**config.mk**
```make
export PLATFORM = ihp-sg13g2
export DESIGN_NAME = odd_result_stage
export DESIGN_NICKNAME = d
export VERILOG_FILES = /design/src/rtl/descriptions.sv /design/src/rtl/odd_fwd_lookup.sv /design/src/rtl/odd_result_stage.sv
export SDC_FILE = /design/constraint.sdc
export NUM_CORES = 1
export LEC_CHECK = 0
export BUFFER_PORTS_ARGS = -buffer_cell sg13g2_buf_4
export CORE_ASPECT_RATIO = 1.25
export CORE_UTILIZATION = 28
export DETAILED_ROUTE_END_ITERATION = 6
export SLEW_MARGIN = 10
export SYNTH_ARGS = -nofsm -noshare
export SYNTH_HDL_FRONTEND = slang
export SYNTH_SLANG_ARGS = --single-unit
```
**constraint.sdc**
```tcl
create_clock -name clock -period 0.8 [get_ports clock]
set_clock_uncertainty 0.1 [all_clocks]
set_input_delay 0.04 -clock clock [delete_from_list [all_inputs] [get_ports clock]]
set_output_delay 0.04 -clock clock [all_outputs]
set_load 0.01 [all_outputs]
```
**src/rtl/descriptions.sv**
```systemverilog
// ---------------------------------------------------------------------------
// descriptions: shared types and constants for the odd-pipe result stage.
//   odd_packet_t : 143-bit odd-pipe output packet (result in the low bits).
//   stage_t      : one staging-pipe entry as held by odd_result_stage.
//   is_live()    : true when a packet should enter the staging pipe.
// ---------------------------------------------------------------------------
package descriptions;

  localparam int ODD_PKT_W  = 143;
  localparam int ODD_STAGES = 7;
  localparam int RESULT_W   = 128;
  localparam int ADDR_W     = 7;

  // Field order is MSB first, so result occupies bits [127:0].
  typedef struct packed {
    logic [3:0]          unit_id;  // [142:139]
    logic [2:0]          latency;  // [138:136]
    logic                wen;      // [135]
    logic [ADDR_W-1:0]   rt;       // [134:128]
    logic [RESULT_W-1:0] result;   // [127:0]
  } odd_packet_t;

  // Only valid entries are write-enabled, and the unit id has already been
  // screened at entry, so neither is carried down the pipe.
  typedef struct packed {
    logic                valid;
    logic [2:0]          latency;
    logic [ADDR_W-1:0]   rt;
    logic [RESULT_W-1:0] result;
  } stage_t;

  // Latency 0 or unit id 0 marks an illegal packet that must be dropped.
  function automatic logic is_live(input odd_packet_t pkt);
    return pkt.wen && (pkt.latency != 3'd0) && (pkt.unit_id != 4'd0);
  endfunction

endpackage

```
**src/rtl/odd_fwd_lookup.sv**
```systemverilog
// ---------------------------------------------------------------------------
// odd_fwd_lookup: forwarding lookup for one operand address.
//   stages   in   staging entries, index 1 is the youngest
//   wb_valid/wb_rt/wb_data  in  registered writeback entry (oldest, ready)
//   address  in   operand register address
//   hit      out  youngest matching entry is ready
//   pending  out  youngest matching entry is not ready yet
//   data     out  forwarded result, 0 unless hit
// ---------------------------------------------------------------------------
module odd_fwd_lookup
  import descriptions::*;
#(
  parameter int DEPTH = ODD_STAGES
) (
  input  stage_t [DEPTH:1]      stages,
  input  logic                  wb_valid,
  input  logic [ADDR_W-1:0]     wb_rt,
  input  logic [RESULT_W-1:0]   wb_data,
  input  logic [ADDR_W-1:0]     address,
  output logic                  hit,
  output logic                  pending,
  output logic [RESULT_W-1:0]   data
);

  // Walk oldest to youngest so a younger match simply overwrites an older
  // one; the last writer is the youngest match, ready or not.
  always_comb begin
    // NOTE: every output gets a default first so no path leaves one
    // unassigned, which would otherwise infer a latch.
    hit     = 1'b0;
    pending = 1'b0;
    data    = '0;
    if (wb_valid && (wb_rt == address)) begin
      hit  = 1'b1;
      data = wb_data;
    end
    for (int s = DEPTH; s >= 1; s--) begin
      if (stages[s].valid && (stages[s].rt == address)) begin
        if (s >= int'(stages[s].latency)) begin
          hit     = 1'b1;
          pending = 1'b0;
          data    = stages[s].result;
        end else begin
          hit     = 1'b0;
          pending = 1'b1;
          data    = '0;
        end
      end
    end
  end

endmodule

```
**src/rtl/odd_result_stage.sv**
```systemverilog
// ---------------------------------------------------------------------------
// odd_result_stage: result staging / writeback pipe behind the odd pipe.
// Optional feature macro: ODD_RESULT_FWD_EN builds the forwarding lookup;
// without it the fwd_* outputs are tied to 0.
//   clock, reset (async, active low)
//   in_packet    odd-pipe output packet (see descriptions::odd_packet_t)
//   in_flush     drop this cycle's packet and the stage-1 entry
//   ra/rb/rc_address  forwarding lookup addresses
//   fwd_hit/fwd_pending  bit 0 = ra, bit 1 = rb, bit 2 = rc
//   fwd_ra/rb/rc forwarded data (0 when no hit)
//   wb_wrt_en/wb_rt_address/wb_data  registered writeback from stage DEPTH
// ---------------------------------------------------------------------------
module odd_result_stage
  import descriptions::*;
#(
  parameter int DEPTH = ODD_STAGES
) (
  input  logic                 clock,
  input  logic                 reset,
  input  logic [ODD_PKT_W-1:0] in_packet,
  input  logic                 in_flush,
  input  logic [ADDR_W-1:0]    ra_address,
  input  logic [ADDR_W-1:0]    rb_address,
  input  logic [ADDR_W-1:0]    rc_address,
  output logic [2:0]           fwd_hit,
  output logic [2:0]           fwd_pending,
  output logic [RESULT_W-1:0]  fwd_ra,
  output logic [RESULT_W-1:0]  fwd_rb,
  output logic [RESULT_W-1:0]  fwd_rc,
  output logic                 wb_wrt_en,
  output logic [ADDR_W-1:0]    wb_rt_address,
  output logic [RESULT_W-1:0]  wb_data
);

  odd_packet_t      pkt;
  stage_t [DEPTH:1] stage_q;

  assign pkt = odd_packet_t'(in_packet);

  // NOTE: the staging array is a handful of flops rather than a RAM, so it is
  // reset in full; that keeps dead payload off wb_data after reset.
  always_ff @(posedge clock or negedge reset) begin
    if (!reset) begin
      stage_q       <= '0;
      wb_wrt_en     <= 1'b0;
      wb_rt_address <= '0;
      wb_data       <= '0;
    end else begin
      // NOTE: non-blocking assignments make every stage sample the old value
      // of its predecessor, which is what turns this loop into a shift.
      for (int s = 2; s <= DEPTH; s++) begin
        stage_q[s] <= stage_q[s-1];
      end
      // A flushed stage-1 entry dies instead of moving on.
      if (in_flush) begin
        stage_q[2].valid <= 1'b0;
      end
      if (is_live(pkt) && !in_flush) begin
        stage_q[1] <= stage_t'({1'b1, pkt.latency, pkt.rt, pkt.result});
      end else begin
        stage_q[1] <= '0;
      end
      wb_wrt_en     <= stage_q[DEPTH].valid;
      wb_rt_address <= stage_q[DEPTH].rt;
      wb_data       <= stage_q[DEPTH].result;
    end
  end

`ifdef ODD_RESULT_FWD_EN
  odd_fwd_lookup #(.DEPTH(DEPTH)) u_fwd_ra (
    .stages   (stage_q),
    .wb_valid (wb_wrt_en),
    .wb_rt    (wb_rt_address),
    .wb_data  (wb_data),
    .address  (ra_address),
    .hit      (fwd_hit[0]),
    .pending  (fwd_pending[0]),
    .data     (fwd_ra)
  );

  odd_fwd_lookup #(.DEPTH(DEPTH)) u_fwd_rb (
    .stages   (stage_q),
    .wb_valid (wb_wrt_en),
    .wb_rt    (wb_rt_address),
    .wb_data  (wb_data),
    .address  (rb_address),
    .hit      (fwd_hit[1]),
    .pending  (fwd_pending[1]),
    .data     (fwd_rb)
  );

  odd_fwd_lookup #(.DEPTH(DEPTH)) u_fwd_rc (
    .stages   (stage_q),
    .wb_valid (wb_wrt_en),
    .wb_rt    (wb_rt_address),
    .wb_data  (wb_data),
    .address  (rc_address),
    .hit      (fwd_hit[2]),
    .pending  (fwd_pending[2]),
    .data     (fwd_rc)
  );
`else
  assign fwd_hit     = '0;
  assign fwd_pending = '0;
  assign fwd_ra      = '0;
  assign fwd_rb      = '0;
  assign fwd_rc      = '0;

  // Lookup addresses and stage latencies have no reader in this build.
  logic unused_fwd;
  assign unused_fwd = ^{ra_address, rb_address, rc_address, stage_q};
`endif

endmodule

```
==> reports/metrics.csv, run 1 <==
stage,metric,value,unit
min_path,Min-Delay Path Class,in2reg,
clocking,clock root buffer,buf_16,
floorplan,die area,0.246,mm²
floorplan,die width,447,µm
route,Vias,14500,
sta,Peak Freq,0.975,GHz
yosys,Yosys reg bits,1088,
critical_path,crit-path cells,buf_4 > buf_8 > buf_16 > dlygate4sd3_1 > buf_4 > buf_8,
finish,share of layout cells above drive strength 1,30.4,%
min_path,Hold Crit Start,in_packet[135],
route,drc violations,0,
finish,"Design Area, Final",0.0815,mm²
global_route,wire length of the first global-routing pass,131000,µm
critical_path,kind of critical path,in2async,
yosys,top cell type's share of synthesized area,89.6,%
yosys,Post-Syn Area per Cell,33.0,µm²
finish,fin nets,2933,
critical_path,Worst setup startpoint,reset,
flow_run,max-cap violation count,0,
yosys,Syn. warnings,1,
power_and_ir_drop,P per Cell Area,1620,mW/mm²
outcome,failing checks,"hold timing, fanout limit, setup timing",
placed_design,RePlAce Congestion,0.595,
power_and_ir_drop,P_leak,8910,nW
global_route,total track usage,4.69,%
clocking,clock latency at the later pin of the worst-skew pair,420,ps
yosys,top post-synthesis cells by area,"dfrbpq_1, buf_1, nor4_1",
clocking,clk slew on worst S/H paths,20,ps
sta,unrepaired setup endpoints after global routing,true,
sta,post-layout minimum cycle time,1030,ps
route,DRT antenna net count,0,
sta,Least-Margin Pin Slew,359,ps
finish,Synth-to-Final Area Change,37.0,%
sta,count of pins over their slew limit,0,
sta,relative max-transition margin,85.7,%
yosys,Cells after Synth,1799,
placed_design,IO buf count,281,
critical_path,Worst Path Max Fanout,8,
sta,final period utilization,128,%
finish,# diodes,0,
route,Total Wirelength,92200,µm
route,drt wl/cell,33.3,µm
clocking,CTS Buffer Depth,4,
route,DR vias/cell,5.22,
critical_path,Required @ worst endpoint,990,ps
placed_design,pre-CTS setup slack,-512,ps
clocking,CTS H-tree lvls,5,
sta,max-fanout violation count,1,
sta,Fin Hold WS,-56.2,ps
yosys,Yosys top cell by area,dfrbpq_1,
route,DR pass1 iterations,4,
floorplan,die height,550,µm
power_and_ir_drop,Final Power,132,mW
placed_design,dpl hpwl,63000,µm
sta,final worst setup slack,-226,ps
yosys,register area share after synthesis,89.6,%
outcome,outcome,"complete, but fails checks",
global_route,vias in the first global route,16100,
global_route,Overflow after GRT,0,
global_route,largest net degree at the start of global routing,17,
clocking,CTS tree,built,
critical_path,worst stage delay on the critical path,530,ps
floorplan,n_taps,0,
floorplan,initial core utilization,28.3,%
clocking,Inserted Clock Buffers,185,
global_route,initial antenna violation count,0,
critical_path,slowest cell on the critical path,dlygate4sd3_1,
critical_path,R2R Path Start,stage_q[13],
sta,Setup Viol. Count Final,579,
critical_path,Worst Path Arrival,1210,ps
route,1st-iter DRT viols,705,
sta,"Hold Vio Cnt, Final",9,
critical_path,CP Launch Type,primary input,
critical_path,WP buf/inv,6,
critical_path,Top Family by Delay on Critical Path,buffers and inverters,
yosys,Post-Synthesis Cell Area,0.0595,mm²
floorplan,core area,0.210,mm²
sta,setup tns final,-44870,ps
placed_design,dpl cell area,0.0675,mm²
critical_path,CP endpoint kind,asynchronous set/reset pin,
floorplan,FP Rows,135,
yosys,post-synth cell types,13,
clocking,Sink Count,1088,
floorplan,# IOs,693,
power_and_ir_drop,worst vdd ir,15700,µV
metal layers:
metal | vias to the layer above | global-route usage, % | part of all wire [%] | routed length, µm
Metal2 | 6432 | 11.4 | 54 | 49600
Metal1 | 7883 | - | - | -
Metal4 | 0 | 0.206 | 2.2 | 2000
Metal3 | 167 | 7.49 | 44 | 40600
Metal5 | - | 0 | 0 | 0
cell families after synthesis:
kind of cell	share of synthesized area, %
buf+inv	7.03
other cells	0.0122
simple gates	3.31
flops	89.6
through the flow:
step | util [%] | hold WS (ps) | instances
after floorplan | - | -7.22 | 2188
after global placement | 32.1 | 83.7 | 2342
after detailed placement | 32.1 | 84.2 | 2352
after CTS | 38.2 | -77.6 | 2716
after global routing | 38.8 | -140 | 2772
final | 38.8 | -56.2 | 2772
worst paths after layout:
check | to | slack (ps) | cells after the start
min in group asynchronous | stage_q[224] | 60 | 4
max in group clock | stage_q[116] | -220 | 8
hold reg to reg | stage_q[895] | 80 | 0
hold / removal | stage_q[117] | -60 | 5
setup reg to reg | stage_q[152] | 70 | 1
setup / recovery | stage_q[677] | -230 | 6
placed cells by master, fill, tap and decap left out, drive strengths merged:
cell type    synthesis  final
dlygate4sd3          0    225
buf                435    793
dfrbpq            1088   1088
dlygate4sd2          0      1
inv                135    135
tielo                1    390
nor4               136    136
nand2b               1      1
nor3                 2      2
nor2b                1      1
state kept, by name, indices dropped and copies added, names as in the netlist:
register       count
stage_q          952
wb_data          128
wb_rt_address      7
wb_wrt_en          1
synthesized netlist by cell type (all sizes together):
cell type,number
nand2b,1
nor4,136
dfrbpq,1088
inv,135
nor3,2
nor2b,1
buf,435
tielo,1
timing repair:
action / CTS / global route
pin swaps: 0 / 3
endpoints found under the hold margin: 188 / 178
cloned: 0 / 0
setup buffers: 0 / 1
endpoints found under the setup margin: 144 / 418
hold buffers: 171 / 63
gates resized for setup: 198 / 55
area by class of cell:
type / count / area [µm²]
repair buffers: 826 / 13600
tie cells: 390 / 2830
inverters: 135 / 735
fillers: 11700 / 129000
multi-input cells: 140 / 2060
clock buffers: 193 / 8750
flip-flops and latches: 1088 / 53500
report_power, final:
group	total (mW)	switching [mW]	internal (mW)
Sequential	76.6	0.320	76.3
Clock	50.8	15.8	35.1
Combinational	4.22	2.01	2.21
Note: power is estimated with default switching activity, not from simulation.
==> inputs of run 2 (changes only) <==
REMOVE_ABC_BUFFERS = 1   (was not set)
==> run 2 against run 1 <==
Net effect:
- the run still ends with hold timing, fanout limit, setup timing unresolved
- sequential share of layout area fell by 0.68 points
- sequential cell count did not move
- die area unchanged
- total power rose by 0.26%
- count of clock-buffer cells in the layout unchanged
- critical path depth unchanged
- register-to-register slack hardly changed
- combinational power up 5%
- first-iteration DRC count increased by 7.0%
- hold slack worse by 3.1 ps
- fmax down 3.7%
- setup slack got worse by 40 ps
- largest power group unchanged
==> reports/metrics.csv, run 2 (synthesis gave the netlist of run 1 again) <==
stage,metric,value,unit
route,DRT antenna net count,0,
critical_path,Required @ worst endpoint,1000,ps
power_and_ir_drop,P_leak,8900,nW
finish,fin nets,2956,
global_route,vias in the first global route,15800,
finish,Biggest register,stage_q,
floorplan,FP Rows,135,
finish,Multi-input gate area,0.00211,mm²
global_route,wire length of the first global-routing pass,136000,µm
floorplan,die area,0.246,mm²
sta,"Hold Vio Cnt, Final",10,
sta,post-layout minimum cycle time,1070,ps
finish,"commonest non-fill, non-tap cell in the layout",dfrbpq_1,
outcome,failing checks,"hold timing, fanout limit, setup timing",
power_and_ir_drop,worst vdd ir,27700,µV
sta,Setup Viol. Count Final,308,
sta,unrepaired setup endpoints after global routing,true,
critical_path,Worst Path Max Fanout,7,
route,DR pass1 iterations,5,
global_route,Metal2 Resource Use GR,12.7,%
power_and_ir_drop,P per Cell Area,1600,mW/mm²
critical_path,CP endpoint kind,asynchronous set/reset pin,
outcome,outcome,"complete, but fails checks",
route,1st-iter DRT viols,754,
clocking,clock latency at the later pin of the worst-skew pair,420,ps
sta,Least-Margin Pin Slew,247,ps
clocking,CTS Buffer Depth,4,
global_route,GR peak layer,Metal2,
sta,max-fanout violation count,1,
finish,max reg flops,952,
clocking,clk slew on worst S/H paths,20,ps
clocking,Inserted Clock Buffers,185,
clocking,CTS H-tree lvls,5,
global_route,largest net degree at the start of global routing,17,
min_path,Min-Delay Path Class,in2reg,
critical_path,Worst Path Arrival,1260,ps
power_and_ir_drop,Final Power,132,mW
placed_design,IO buf count,281,
sta,relative max-transition margin,90.2,%
critical_path,CP Launch Type,primary input,
global_route,initial antenna violation count,1,
floorplan,core area,0.210,mm²
global_route,GR Util Metal4,0.317,%
global_route,total track usage,4.93,%
route,drc violations,0,
floorplan,n_taps,0,
finish,share of layout cells above drive strength 1,31.6,%
route,drt wl/cell,34.1,µm
finish,Layout fillers,11500,
placed_design,RePlAce Congestion,0.608,
floorplan,die height,550,µm
critical_path,kind of critical path,in2async,
clocking,CTS tree,built,
route,Total Wirelength,95300,µm
finish,Top Registers,"stage_q: 952 flops, wb_data: 128 flops, wb_rt_address: 7 flops",
placed_design,dpl hpwl,64800,µm
sta,Peak Freq,0.938,GHz
finish,fin util,39.2,%
floorplan,die width,447,µm
global_route,Metal3 GRT Util,7.26,%
finish,Storage cell area,0.0535,mm²
floorplan,initial core utilization,28.3,%
sta,Fin Hold WS,-59.3,ps
clocking,clock root buffer,buf_16,
floorplan,# IOs,693,
sta,final worst setup slack,-266,ps
sta,final period utilization,133,%
flow_run,max-cap violation count,0,
finish,most frequent cells in the layout,"dfrbpq_1, tielo, buf_8",
global_route,Overflow after GRT,0,
route,DR vias/cell,5.12,
sta,count of pins over their slew limit,0,
clocking,Sink Count,1088,
route,Vias,14300,
finish,Synth-to-Final Area Change,38.4,%
finish,# diodes,0,
run 2: worst paths after layout:
| check | startpoint | end | slack, ps | depth (start not counted) |
|---|---|---|---|---|
| max | reset | stage_q[428] | -270 | 6 |
| min | in_packet[136] | stage_q[19] | -60 | 4 |
| max reg2reg | stage_q[289] | stage_q[428] | 80 | 1 |
| min reg2reg | stage_q[375] | stage_q[514] | 80 | 0 |
| max in group clock | in_packet[4] | stage_q[4] | -130 | 5 |
| min in group asynchronous | reset | stage_q[850] | 40 | 4 |
run 2: area by class of cell:
| class | instances | area share, % |
|---|---|---|
| Clock buffer | 193 | 10.6 |
| Tie cell | 390 | 3.44 |
| Sequential cell | 1088 | 65.0 |
| Multi-Input combinational cell | 140 | 2.56 |
| Inverter | 135 | 0.895 |
| Timing Repair Buffer | 849 | 17.5 |
run 2: critical path, cell delays in order:
cell and delay (ps):
buf_4 110, buf_16 110, buf_8 90, dlygate4sd3_1 420, buf_8 110, dlygate4sd3_1 370
run 2: layer usage:
metal | share of wire, % | wire (µm)
Metal4 | 2.7 | 2610
Metal3 | 40 | 38200
Metal5 | 0.015 | 14
Metal2 | 57 | 54500
run 2: repair_timing:
action	in CTS	in global routing
setup buffers	0	4
cloned	0	0
hold buffers	220	30
endpoints found under the hold margin	205	88
setup endpoints to repair	136	382
resized for setup	207	66
pin swaps	0	3
run 2: stage by stage:
stage               hold WS (ps)  setup WS [ps]  cell area [µm²]  instances  setup TNS, ps
floorplan                  -7.22          -2980            58800       1753        -403930
global placement            83.6           -334            67900       2348         -62960
detailed placement          84.2           -350            68000       2352         -68360
CTS                         -282           -164            81500       2765         -33070
global route                -128           -231            82300       2795         -26770
finish                     -59.3           -266            82300       2795         -18260
run 2: where the power goes:
group          switching [mW]  internal [mW]
clock                    15.9           35.1
combinational            2.05           2.36
sequential              0.324           76.3
